===== src/rtl/cs_resolve_adder_if.sv =====
`default_nettype none
// ============================================================================
// Module   : cs_resolve_adder_if
// Purpose  : Handshake bundle for the carry/sum resolve stage. It carries the
//            upstream sum/carry pair and the downstream product, each with a
//            valid/ready pair.
// Revision : 1.0  initial release
// ============================================================================
interface cs_resolve_adder_if #(
    parameter int DATA_WIDTH = 16
) ();
    logic                  in_valid;
    logic                  in_ready;
    logic [DATA_WIDTH-1:0] sum;
    logic [DATA_WIDTH-1:0] carry;
    logic                  out_valid;
    logic                  out_ready;
    logic [DATA_WIDTH-1:0] product;

    // The driver of the sum/carry pair, which also consumes the product.
    modport master (
        output in_valid, sum, carry, out_ready,
        input  in_ready, out_valid, product
    );

    // The resolve adder itself.
    modport slave (
        input  in_valid, sum, carry, out_ready,
        output in_ready, out_valid, product
    );
endinterface
`default_nettype wire


===== src/rtl/cs_resolve_adder.sv =====
`default_nettype none
// ============================================================================
// Module   : cs_resolve_adder
// Purpose  : Final carry-propagate stage of the Booth multiplier. It resolves
//            the redundant sum/carry pair into a binary product using two
//            pipeline stages with a split carry. Stage 1 adds the low slice
//            and registers its carry-out. Stage 2 adds the high slice with
//            that carry-in.
// Revision : 1.0  initial release
// ============================================================================
module cs_resolve_adder #(
    parameter int DATA_WIDTH = 16,
    parameter int LOW_WIDTH  = 8
) (
    input  logic               clk,
    input  logic               rst_n,
    cs_resolve_adder_if.slave  bus
);
    localparam int c_HI_WIDTH = DATA_WIDTH - LOW_WIDTH;

    // Carry vector aligned to its true weight. Bit DATA_WIDTH-1 of the
    // incoming carry falls off the top, which is the intended wrap.
    logic [DATA_WIDTH-1:0] w_carry_sh;
    logic [LOW_WIDTH:0]    w_lo_sum;
    logic [c_HI_WIDTH-1:0] w_hi_sum;
    logic                  w_unused_carry_msb;

    logic                  w_s2_free;
    logic                  w_s1_adv;
    logic                  w_in_ready;
    logic                  w_in_xfer;
    logic                  w_out_xfer;

    logic                  r_s1_valid;
    logic [LOW_WIDTH-1:0]  r_s1_lo;
    logic                  r_s1_c;
    logic [c_HI_WIDTH-1:0] r_s1_hi_a;
    logic [c_HI_WIDTH-1:0] r_s1_hi_b;
    logic                  r_out_valid;
    logic [DATA_WIDTH-1:0] r_product;

    assign w_carry_sh         = {bus.carry[DATA_WIDTH-2:0], 1'b0};
    assign w_unused_carry_msb = bus.carry[DATA_WIDTH-1];

    // Low slice add. The extra top bit is the carry into stage 2.
    assign w_lo_sum = {1'b0, bus.sum[LOW_WIDTH-1:0]}
                    + {1'b0, w_carry_sh[LOW_WIDTH-1:0]};

    // High slice add. The carry out of the MSB is dropped by the width.
    assign w_hi_sum = r_s1_hi_a + r_s1_hi_b + c_HI_WIDTH'(r_s1_c);

    // Stall pipeline control. Only out_ready reaches in_ready combinationally.
    assign w_s2_free  = !r_out_valid || bus.out_ready;
    assign w_s1_adv   = r_s1_valid && w_s2_free;
    assign w_in_ready = (!r_s1_valid || w_s1_adv) && rst_n;
    assign w_in_xfer  = bus.in_valid && w_in_ready;
    assign w_out_xfer = r_out_valid && bus.out_ready;

    assign bus.in_ready  = w_in_ready;
    assign bus.out_valid = r_out_valid;
    assign bus.product   = r_product;

    // Stage 1: capture the low-slice result and the raw high-slice operands.
    always_ff @(posedge clk or negedge rst_n) begin
        if (!rst_n) begin
            r_s1_valid <= 1'b0;
            r_s1_lo    <= '0;
            r_s1_c     <= 1'b0;
            r_s1_hi_a  <= '0;
            r_s1_hi_b  <= '0;
        end else begin
            if (w_in_xfer) begin
                r_s1_valid <= 1'b1;
                r_s1_lo    <= w_lo_sum[LOW_WIDTH-1:0];
                r_s1_c     <= w_lo_sum[LOW_WIDTH];
                r_s1_hi_a  <= bus.sum[DATA_WIDTH-1:LOW_WIDTH];
                r_s1_hi_b  <= w_carry_sh[DATA_WIDTH-1:LOW_WIDTH];
            end else if (w_s1_adv) begin
                r_s1_valid <= 1'b0;
            end
        end
    end

    // Stage 2: the output register. It holds while the consumer stalls.
    always_ff @(posedge clk or negedge rst_n) begin
        if (!rst_n) begin
            r_out_valid <= 1'b0;
            r_product   <= '0;
        end else begin
            if (w_s1_adv) begin
                r_out_valid <= 1'b1;
                r_product   <= {w_hi_sum, r_s1_lo};
            end else if (w_out_xfer) begin
                r_out_valid <= 1'b0;
            end
        end
    end
endmodule
`default_nettype wire


===== src/flat_wrapper.sv =====
// flat-port wrapper written by rule: the top's interface ports become plain ports
module cs_resolve_adder_flat 
#(
    parameter int DATA_WIDTH = 16,
    parameter int LOW_WIDTH  = 8
)
  (clk, rst_n, bus_in_valid, bus_sum, bus_carry, bus_out_ready, bus_in_ready, bus_out_valid, bus_product);
  cs_resolve_adder_if #(.DATA_WIDTH(DATA_WIDTH)) bus_i ();
  input  logic clk;
  input  logic rst_n;
  input wire logic [$bits(bus_i.in_valid)-1:0] bus_in_valid;
  input wire logic [$bits(bus_i.sum)-1:0] bus_sum;
  input wire logic [$bits(bus_i.carry)-1:0] bus_carry;
  input wire logic [$bits(bus_i.out_ready)-1:0] bus_out_ready;
  output wire logic [$bits(bus_i.in_ready)-1:0] bus_in_ready;
  output wire logic [$bits(bus_i.out_valid)-1:0] bus_out_valid;
  output wire logic [$bits(bus_i.product)-1:0] bus_product;
  assign bus_i.in_valid = bus_in_valid;
  assign bus_i.sum = bus_sum;
  assign bus_i.carry = bus_carry;
  assign bus_i.out_ready = bus_out_ready;
  assign bus_in_ready = bus_i.in_ready;
  assign bus_out_valid = bus_i.out_valid;
  assign bus_product = bus_i.product;
  cs_resolve_adder #(.DATA_WIDTH(DATA_WIDTH), .LOW_WIDTH(LOW_WIDTH)) u_core (.clk(clk), .rst_n(rst_n), .bus(bus_i));
endmodule

===== config.mk =====
export PLATFORM = asap7
export DESIGN_NAME = cs_resolve_adder_flat
export DESIGN_NICKNAME = d
export VERILOG_FILES = /design/src/rtl/cs_resolve_adder_if.sv /design/src/rtl/cs_resolve_adder.sv /design/src/flat_wrapper.sv
export SDC_FILE = /design/constraint.sdc
export NUM_CORES = 1
export LEC_CHECK = 0
export BUFFER_PORTS_ARGS = -buffer_cell BUFx2_ASAP7_75t_R
export CORE_UTILIZATION = 56
export CORNER = BC
export CTS_CLUSTER_DIAMETER = 40
export CTS_CLUSTER_SIZE = 40
export DETAILED_ROUTE_END_ITERATION = 8
export GPL_TIMING_DRIVEN = 0
export PLACE_DENSITY = 0.91
export SLEW_MARGIN = 30
export SYNTH_ARGS = -nofsm -noshare
export SYNTH_HDL_FRONTEND = slang
export SYNTH_SLANG_ARGS = --single-unit

===== constraint.sdc =====
# times in ps, capacitances in fF
create_clock -name clk -period 280 [get_ports clk]
set_input_delay 70 -clock clk [delete_from_list [all_inputs] [get_ports clk]]
set_output_delay 70 -clock clk [all_outputs]
set_load 2 [all_outputs]

**Yosys cells after proc, flatten, opt, wreduce, memory -nomap -nowiden**

Index checks and enable logic that the tools add are counted.

- Register bits: 43
- Input bits: 36
- Output and inout bits: 18
- Word-level logic and storage cells: 24

- Add/subtract/negate cells: 3
- Muxes and demuxes: 4
- Reduce and logical (&&, ||, !) cells: 10

Operator list:

| kind | number |
|---|---|
| $add A8 B8 Y9 | 1 |
| $add A8 B1 Y8 | 1 |
| $add A8 B8 Y8 | 1 |
| $logic_and A1 B1 Y1 | 4 |
| $mux W1 | 4 |
| $reduce_bool A2 Y1 | 2 |
| $logic_not A1 Y1 | 2 |
| $logic_or A1 B1 Y1 | 2 |

**Depth between registers and ports, before layout**

Gate-level depths: netlist of run 1.

- Word-level depth: 7
- Gate-level depth with buffers: 9
- Depth with buffers taken out: 9

**Least setup slack after synthesis of run 1**

Ideal clock, no wire load.

- Kind: reg2reg
- Start point: register u_core.r_s1_hi_a[0]
- End point: register u_core.r_product[14], in the netlist u_core.bus.product[14]
- Library setup time: 14.7 ps
- Arrival time: 198.3 ps
- Data required time: 265.3 ps
- Path slack: 67.0 ps
- Cell stages (with the launch flop): 10
- Path buffers: 0
- Period minus slack after synthesis: 213.0 ps
- Path through: DFFASRHQNx1 INVx1 FAx1 INVx1 FAx1 MAJx2 OA221x2 AOI211x1 XNOR2x2 OA21x2

- Word-level cells in the longest chain between the ends: 2

RTL lines:

| element | RTL line | text |
|---|---|---|
| start, declared | cs_resolve_adder.sv:37 | `logic [c_HI_WIDTH-1:0] r_s1_hi_a;` |
| start signal, assigned | cs_resolve_adder.sv:76 | `r_s1_hi_a <= bus.sum[DATA_WIDTH-1:LOW_WIDTH];` |
| $add A8 B8 Y8 | cs_resolve_adder.sv:50 | `assign w_hi_sum = r_s1_hi_a + r_s1_hi_b + c_HI_WIDTH'(r_s1_c);` |
| $add A8 B1 Y8 | cs_resolve_adder.sv:50 |  |
| end signal, assigned | cs_resolve_adder.sv:92 | `r_product <= {w_hi_sum, r_s1_lo};` |
| end, declared | cs_resolve_adder.sv:40 | `logic [DATA_WIDTH-1:0] r_product;` |

Every way passes these cells.
A chain may end at the register's enable or synchronous reset.

**Worst setup path in the final report of run 1**

- Start point: input port rst_n
- End point: output port bus_in_ready

- Word-level cells in the longest chain between the ends: 1

RTL lines:

| element | RTL line | text |
|---|---|---|
| start, declared | flat_wrapper.sv:10 | `input logic rst_n;` |
| $logic_and A1 B1 Y1 | cs_resolve_adder.sv:55 | `assign w_in_ready = (!r_s1_valid \|\| w_s1_adv) && rst_n;` |
| end, declared | flat_wrapper.sv:15 | `output wire logic [$bits(bus_i.in_ready)-1:0] bus_in_ready;` |

Every way passes these cells.

==> reports/metrics.yaml, run 1 <==
die:
  die_h_um: 10.10
  die_w_um: 10.10
  io_pins: 54
  start_util_pct: 58.25
  fp.dieArea_um2: 101.9
  rows: 29
  core_um2: 63.00
global_route:
  grt_pass1_wl_um: 1040
  grt_max_degree: 46
  grtUsageTotal_pct: 7.955
  grt_overflow: 0
  grt_pass1_vias: 2332
place:
  gp_congestion: 0.5250
  place_inst: 393
  preCtsSetupSlack_ps: 18.67
  port_buffers: 52
  place_hpwl_um: 489.9
pwr:
  p_sw_share_pct: 33.12
  combPwrFrac_pct: 44.1
  intPower_w: 0.0005645
  p_switching_w: 0.0002795
  p_clk_share_pct: 16.8
  power.density_mw_per_mm2: 18810
  power_frac_seq_pct: 39.0
  peakVddDrop_uv: 4482
  power_w: 0.0008440
  cellLeakagePower_nw: 22.45
yosys:
  synth_warnings: 1
  syn_avg_cell_area_um2: 0.1523
  syn_area_um2: 36.70
  ys_seq_area_share_pct: 44.42
  ys_types: 38
  ys_async_sr_fraction_pct: 100.0
  syn_inst: 241
  synthFlopType: "DFFASRHQNx1"
  yosys_register_bits: 43
routing:
  wl_per_cell_um: 1.511
  drt-m2-wl_um: 209
  drcViolationCount: 0
  dr_wl_m3_um: 295
  ant_nets: 0
  avgViaCountPerCell: 6.015
  vias: 2412
  routed_wl_um: 606
  drtIter0Drc: 35
  routed-wl-m4_um: 73
  drtPass1Iterations: 4
timing:
  clock_skew_ps: 3.192
  worst_slack_ps: 19.15
  holdWs_ps: 34.99
  setup_tns_ps: 0
  maxSlewHeadroom_pct: 54.27
  max_freq_ghz: 3.834
  finalCritPeriodShare_pct: 93.16
  worstMarginPinSlew_ps: 146.4
  rsz0062_at_grt: "false"
  setup_viol: 0
  hold_violations: 0
  finalMaxSlewViolations: 0
  min_period_ps: 260.8
worst_hold_path:
  min_path_type: "primary input to flip-flop"
finish:
  drive_gt1_share_pct: 42.27
  areaGrowthSynthToFinish_pct: 22.25
  final_cell_mix: "64 x BUFx2, 43 x DFFASRHQNx1, 43 x TIEHIx1"
  n_antenna_cell: 0
  layout.nets: 381
  mostFrequentLayoutCell: "BUFx2"
  final_cells: 401
worst_setup_path:
  crit_path_end_kind: "output port"
  critPathMaxFanout: 45
  crit_type: "primary input to output port"
  cp.required_ps: 210
  cp.arrival_ps: 191
  start_kind: "primary input"
clocking:
  cts_setup_buffers: 0
  ctsResizeCount: 0
  clockRootBuffer: "BUFx2"
  hold_buffers: 0
  cts_buffers: 5
  path_clk_slew_ps: 28
  cts_tree: "done"
  clkSinkCount: 43
  insertion_delay_ps: 40
  htree_levels: 2
  clock_path_buffers: 2
run:
  drv_cap: 0
outcome:
  status: "finished, final reports clean"
[sequential cells by signal (all words and copies together) (netlist names)]
signal	flops
u_core.bus.product	16
u_core.r_s1_hi_a	8
u_core.r_s1_hi_b	8
u_core.r_s1_lo	8
u_core.bus.out_valid	1
u_core.r_s1_c	1
u_core.r_s1_valid	1
[cell usage after synthesis, drive strengths merged, types with 4 or more instances]
library cell | number | area [um^2]
XNOR2 | 16 | 2.581
AO22 | 4 | 0.5249
AOI21 | 5 | 0.5832
AND2 | 10 | 0.8748
OA21 | 20 | 2.041
DFFASRHQN | 43 | 16.30
INV | 24 | 1.050
OA211 | 5 | 0.5832
BUF | 15 | 1.414
NOR2 | 21 | 1.837
OR2 | 5 | 0.4374
AO21 | 23 | 2.041
XOR2 | 5 | 0.8311
NAND2 | 20 | 1.808
[metal layers]
metal  up-vias  track usage, %  share of wire (%)
M4          27           2.879                 12
M7           -               0                  0
M2        1297           17.75                 34
M6           0               0                  0
M3         149           15.73                 49
M5           0           2.747                4.6
M1         939               -                  -
[critical path, stage by stage]
cell,delay (ps)
BUFx2,53
AND2x2,41
BUFx2,17
[per-stage QoR]
step | utilization [%] | area [um^2]
after floorplan | - | 38.53
after global placement | 69.87 | 44.02
after detailed placement | 69.87 | 44.02
after CTS | 71.21 | 44.86
after global routing | 71.21 | 44.86
final | 71.21 | 44.86
[path summary, 6_finish.rpt]
kind	endpoint	slack [ps]	startpoint	depth (start not counted)
setup / recovery	bus_in_ready	19	rst_n	3
hold / removal	u_core.bus.out_valid$_DFFE_PN0P_	35	bus_out_ready	2
setup reg to reg	u_core.bus.product[14]$_DFFE_PN0P_	48	u_core.r_s1_hi_a[0]$_DFFE_PN0P_	9
hold reg to reg	u_core.r_s1_lo[2]$_DFFE_PN0P_	42	u_core.r_s1_lo[2]$_DFFE_PN0P_	1
max in group asynchronous	u_core.r_s1_hi_b[3]$_DFFE_PN0P_	195	rst_n	1
min in group asynchronous	u_core.r_s1_lo[2]$_DFFE_PN0P_	50	rst_n	1
[cells by family (layout without fill, tap and decap cells)]
group	count (synthesis)	in the layout	synth area share [%]
AO/OA/AOI/OAI	71	71	22.01
adder cells (fa/ha/maj)	6	6	2.741
XOR/XNOR	21	21	9.297
AND/OR/NAND/NOR	60	60	14.70
other	1	43	0.1192
buffers and inverters	39	99	6.714
flip-flops	43	43	44.42
[power groups by stage]
| stage | Clock, W | Sequential, W | Combinational, W |
|---|---|---|---|
| floorplan | 0 | 0.000332 | 0.000294 |
| global placement | 0 | 0.000335 | 0.000369 |
| detailed placement | 0 | 0.000336 | 0.000374 |
| CTS | 0.000143 | 0.000330 | 0.000375 |
| global route | 0.000148 | 0.000333 | 0.000391 |
| finish | 0.000142 | 0.000329 | 0.000372 |
[layout make-up]
class | count | area (um^2)
buffer | 15 | 1.414
clock inverter | 1 | 0.07290
fill | 331 | 18.14
tie | 43 | 1.881
inverter | 24 | 1.050
sequential | 43 | 16.30
clock buffer | 7 | 0.7727
tap | 58 | 1.691
timing repair buffer | 52 | 3.791
multi-input combinational | 158 | 17.89
Note: power is estimated with default switching activity, not from simulation.
==> inputs of run 2 (changes only) <==
- REMOVE_ABC_BUFFERS: unset -> 1
==> run 2 against run 1 <==
  * Power shrank 2.5%
  * Register-to-register slack improved by 5 ps
  * Sequential share of layout area rose by 1.2 points
  * Global-route usage is 0.30 points lower
  * Final cell count down 4.0%
  * Setup slack got worse by 9.3 ps
  * Hold slack gained 1.2 ps
  * Critical path depth is the same
  * First-iteration DRC count rose by 29%
  * Maximum frequency fell by 3.4%
  * Critical endpoint unchanged
  * Largest cell class unchanged
==> reports/metrics.yaml, run 2 (synthesized netlist as in run 1, its figures left out) <==
outcome:
  status: "finished, final reports clean"
routing:
  drcViolationCount: 0
  ant_nets: 0
  vias: 2343
  routed_wl_um: 589
  drtPass1Iterations: 3
  drtIter0Drc: 45
  wl_per_cell_um: 1.530
  avgViaCountPerCell: 6.086
timing:
  worstMarginPinSlew_ps: 147.4
  finalMaxSlewViolations: 0
  max_freq_ghz: 3.702
  finalCritPeriodShare_pct: 96.48
  maxSlewHeadroom_pct: 53.94
  holdWs_ps: 36.21
  setup_viol: 0
  hold_violations: 0
  min_period_ps: 270.1
  rsz0062_at_grt: "false"
  clock_skew_ps: 3.288
worst_setup_path:
  r2r_end: "u_core.bus.product[14]$_DFFE_PN0P_"
  crit_type: "primary input to output port"
  reg2reg_from: "u_core.r_s1_hi_a[0]$_DFFE_PN0P_"
  r2r_slack_ps: 53
  cp.arrival_ps: 200
  cp.required_ps: 210
  reg2reg_depth: 9
  start_kind: "primary input"
  critPathMaxFanout: 45
  crit_path_end_kind: "output port"
finish:
  largest_reg_flops: 16
  final_cell_mix: "57 x BUFx2, 43 x DFFASRHQNx1, 43 x TIEHIx1"
  n_antenna_cell: 0
  design_area_um2: 43.39
  layout.nets: 366
  mostFrequentLayoutCell: "BUFx2"
  areaGrowthSynthToFinish_pct: 18.24
  drive_gt1_share_pct: 39.76
worst_hold_path:
  holdPathStages: 2
  hp-start: "bus_out_ready"
  hold_path_end: "u_core.bus.out_valid$_DFFE_PN0P_"
  min_path_type: "primary input to flip-flop"
place:
  place_hpwl_um: 459.5
  gp_congestion: 0.5363
  dpl_cell_area_um2: 42.60
  port_buffers: 52
global_route:
  grt_overflow: 0
  grt_pass1_wl_um: 990
  grt_max_degree: 46
  grtUsageTotal_pct: 7.657
  grt_pass1_vias: 2309
pwr:
  power.density_mw_per_mm2: 18960
  cellLeakagePower_nw: 21.20
  power_w: 0.0008226
  peakVddDrop_uv: 4023
die:
  rows: 29
  io_pins: 54
  die_h_um: 10.10
  core_um2: 63.00
  start_util_pct: 58.25
  fp.dieArea_um2: 101.9
  die_w_um: 10.10
run:
  drv_cap: 0
clocking:
  hold_buffers: 0
  clkSinkCount: 43
  cts_tree: "done"
  insertion_delay_ps: 39
  cts_buffers: 5
  path_clk_slew_ps: 27
  ctsResizeCount: 1
  clockRootBuffer: "BUFx2"
  cts_setup_buffers: 0
  clock_path_buffers: 2
  htree_levels: 2
-- run 2: cell type report --
| type | instances | area [um^2] |
|---|---|---|
| tie cells | 43 | 1.881 |
| multi-input cells | 158 | 17.90 |
| well taps | 58 | 1.691 |
| inverters | 24 | 1.050 |
| clock buffers | 7 | 0.7727 |
| fillers | 333 | 19.61 |
| flip-flops and latches | 43 | 16.30 |
| repair buffers | 52 | 3.791 |
-- run 2: through the flow --
| stage | utilization, % | setup slack (ps) | setup TNS, ps | instances |
|---|---|---|---|---|
| final | 68.87 | 9.861 | 0 | 385 |
| after CTS | 68.87 | 18.45 | 0 | 385 |
| after detailed placement | 67.62 | -56.24 | -872.0 | 378 |
| after global placement | 67.62 | -56.12 | -857.4 | 378 |
| after floorplan | - | 11.95 | 0 | 268 |
| after global routing | 68.87 | 12.70 | 0 | 385 |
-- run 2: power by group --
group          internal, W  switching [W]
logic             0.000194       0.000151
clock network    0.0000644      0.0000700
registers         0.000292      0.0000505
total             0.000551       0.000272
-- run 2: worst max path at each step --
stage	from	to	slack, ps	cells past startpoint
floorplan	bus_out_ready	u_core.r_s1_c$_DFFE_PN0P_	12	4
global placement	rst_n	u_core.r_s1_c$_DFFE_PN0P_	-56	4
detailed placement	rst_n	u_core.r_s1_c$_DFFE_PN0P_	-56	4
CTS	rst_n	bus_in_ready	18	3
global route	rst_n	bus_in_ready	13	3
finish	rst_n	bus_in_ready	10	3
-- run 2: per-layer routing --
layer	vias to the layer above	wire length (um)	global-route usage, %
M5	0	36	3.635
M2	1270	197	15.56
M4	28	65	2.798
M1	908	-	-
M3	137	289	15.67
M6	0	0	0
M7	-	0	0
-- run 2: worst max-delay path, cell delays in order --
cell,delay [ps]
BUFx2,54
AND2x2,42
BUFx2,18
==> inputs of run 3 (changes only) <==
--- a/config.mk
+++ b/config.mk
@@ -10,2 +10,3 @@
 export CORNER = BC
+export CTS_BUF_LIST = BUFx16f_ASAP7_75t_R
 export CTS_CLUSTER_DIAMETER = 40
==> constraint.sdc (replaced) <==
# times in ps, capacitances in fF
create_clock -name clk -period 280 [get_ports clk]
set_input_delay 14 -clock clk [delete_from_list [all_inputs] [get_ports clk]]
set_output_delay 14 -clock clk [all_outputs]
set_load 2 [all_outputs]
==> run 3 against run 2 <==
  * Sequential power is essentially flat
  * Combinational power is 1% higher
  * Core utilization up 3.1 points
  * Non-clock buffer count grew 14
  * Critical path type is now flip-flop to flip-flop
  * Clock skew fell by 1.4 ps
  * Register-to-register slack hardly changed
  * Routed wire length increased by 7.0%
  * First-iteration DRC count is 13% lower
  * Critical path depth increased by 1
  * Flip-flop and latch count unchanged
  * Setup slack better by 42 ps
==> reports/metrics.yaml, run 3 (synthesized netlist as in run 1, its figures left out) <==
pwr:
  power_frac_seq_pct: 36.4
  cellLeakagePower_nw: 22.90
  combPwrFrac_pct: 36.9
  p_clk_share_pct: 26.7
  p_switching_w: 0.0002936
  power.density_mw_per_mm2: 20980
  p_sw_share_pct: 30.86
  peakVddDrop_uv: 6254
  intPower_w: 0.0006579
worst_setup_path:
  critPathMaxFanout: 38
  cp.required_ps: 306
  worstPathCellList: "OR3x1, AND3x2, OA211x2, AO221x1"
  crit_path_end_kind: "flip-flop"
  start_kind: "flip-flop"
  cp.arrival_ps: 254
  crit_type: "flip-flop to flip-flop"
  r2r_slack_ps: 52
  cp-startpoint: "u_core.bus.out_valid$_DFFE_PN0P_"
  reg2reg_from: "u_core.bus.out_valid$_DFFE_PN0P_"
  cpMaxStageDelayCell: "OA211x2"
  max_stage_delay_ps: 54
routing:
  drtPass1Iterations: 2
  ant_nets: 0
  drcViolationCount: 0
  vias: 2422
  avgViaCountPerCell: 6.070
  routed_wl_um: 630
  wl_per_cell_um: 1.579
  drtIter0Drc: 39
clocking:
  cts_buffers: 5
  ctsResizeCount: 0
  clockRootBuffer: "BUFx16f"
  htree_levels: 2
  clkSinkCount: 43
  cts_setup_buffers: 0
  clock_path_buffers: 2
  hold_buffers: 14
  insertion_delay_ps: 31
  cts_tree: "done"
  path_clk_slew_ps: 9
run:
  drv_cap: 0
timing:
  setup_viol: 0
  finalCritPeriodShare_pct: 81.52
  worstMarginPinSlew_ps: 143.7
  clock_skew_ps: 1.915
  worst_slack_ps: 51.76
  max_freq_ghz: 4.381
  maxSlewHeadroom_pct: 55.09
  finalMaxSlewViolations: 0
  holdWs_ps: 3.208
  hold_violations: 0
  rsz0062_at_grt: "false"
  min_period_ps: 228.2
finish:
  final_cell_mix: "66 x BUFx2, 43 x DFFASRHQNx1, 43 x TIEHIx1"
  drive_gt1_share_pct: 42.23
  areaGrowthSynthToFinish_pct: 23.60
  design_area_um2: 45.36
  largest_reg_flops: 16
  layout.nets: 380
  final_cells: 399
  mostFrequentLayoutCell: "BUFx2"
  n_antenna_cell: 0
global_route:
  grt_overflow: 0
  grtUsageTotal_pct: 8.166
  grt_max_degree: 46
  grt_pass1_vias: 2376
  grt_pass1_wl_um: 1045
place:
  gp_congestion: 0.5363
  preCtsSetupSlack_ps: -0.2419
  place_hpwl_um: 459.5
  port_buffers: 52
  dpl_cell_area_um2: 42.60
  place_inst: 378
die:
  fp.dieArea_um2: 101.9
  die_w_um: 10.10
  io_pins: 54
  start_util_pct: 58.25
  die_h_um: 10.10
  core_um2: 63.00
  rows: 29
worst_hold_path:
  hp-start: "bus_out_ready"
  min_path_type: "primary input to flip-flop"
outcome:
  status: "finished, final reports clean"
## run 3: worst max-delay path, delay by kind of cell, from the launching register on
family	cells	cell delay [ps]
flops	1	52
simple gates	2	79
compound gates	2	76
## run 3: per-stage QoR
| step | total power (W) | utilization, % | TNS (ps) |
|---|---|---|---|
| 2_1_floorplan | 0.0006114 | - | 0 |
| 4_1_cts | 0.0009556 | 71.97 | 0 |
| 3_5_place_dp | 0.0006972 | 67.62 | -0.2419 |
| 6_report | 0.0009515 | 72.00 | 0 |
| 3_3_place_gp | 0.0006899 | 67.62 | -0.1194 |
| 5_1_grt | 0.0009789 | 72.00 | 0 |
## run 3: power by group through the flow
stage | clock (W) | combinational (W) | sequential (W)
detailed placement | 0 | 0.000347 | 0.000350
CTS | 0.000255 | 0.000354 | 0.000347
global route | 0.000263 | 0.000367 | 0.000350
floorplan | 0 | 0.000268 | 0.000343
finish | 0.000254 | 0.000351 | 0.000346
global placement | 0 | 0.000342 | 0.000348
## run 3: layout make-up
class	count	area, um^2
tap	58	1.691
clock buffer	5	1.604
clock inverter	2	0.1166
multi-input combinational	158	17.90
sequential	43	16.30
inverter	24	1.050
fill	322	17.64
timing repair buffer	66	4.811
tie	43	1.881
## run 3: worst paths after layout
check / endpoint / depth (start not counted)
setup / recovery: u_core.r_s1_c$_DFFE_PN0P_ / 4
hold reg to reg: u_core.r_s1_lo[1]$_DFFE_PN0P_ / 1
setup reg to reg: u_core.r_s1_c$_DFFE_PN0P_ / 4
max in group asynchronous: u_core.r_s1_hi_b[5]$_DFFE_PN0P_ / 1
hold / removal: u_core.bus.out_valid$_DFFE_PN0P_ / 3
min in group asynchronous: u_core.r_s1_lo[1]$_DFFE_PN0P_ / 1
## run 3: metal layers
layer	up-vias	track usage (%)	wire, um
M1	935	-	-
M2	1333	16.76	216
M3	125	16.64	318
M4	29	3.366	63
M5	0	3.381	31
M6	0	0	0
M7	-	0	0
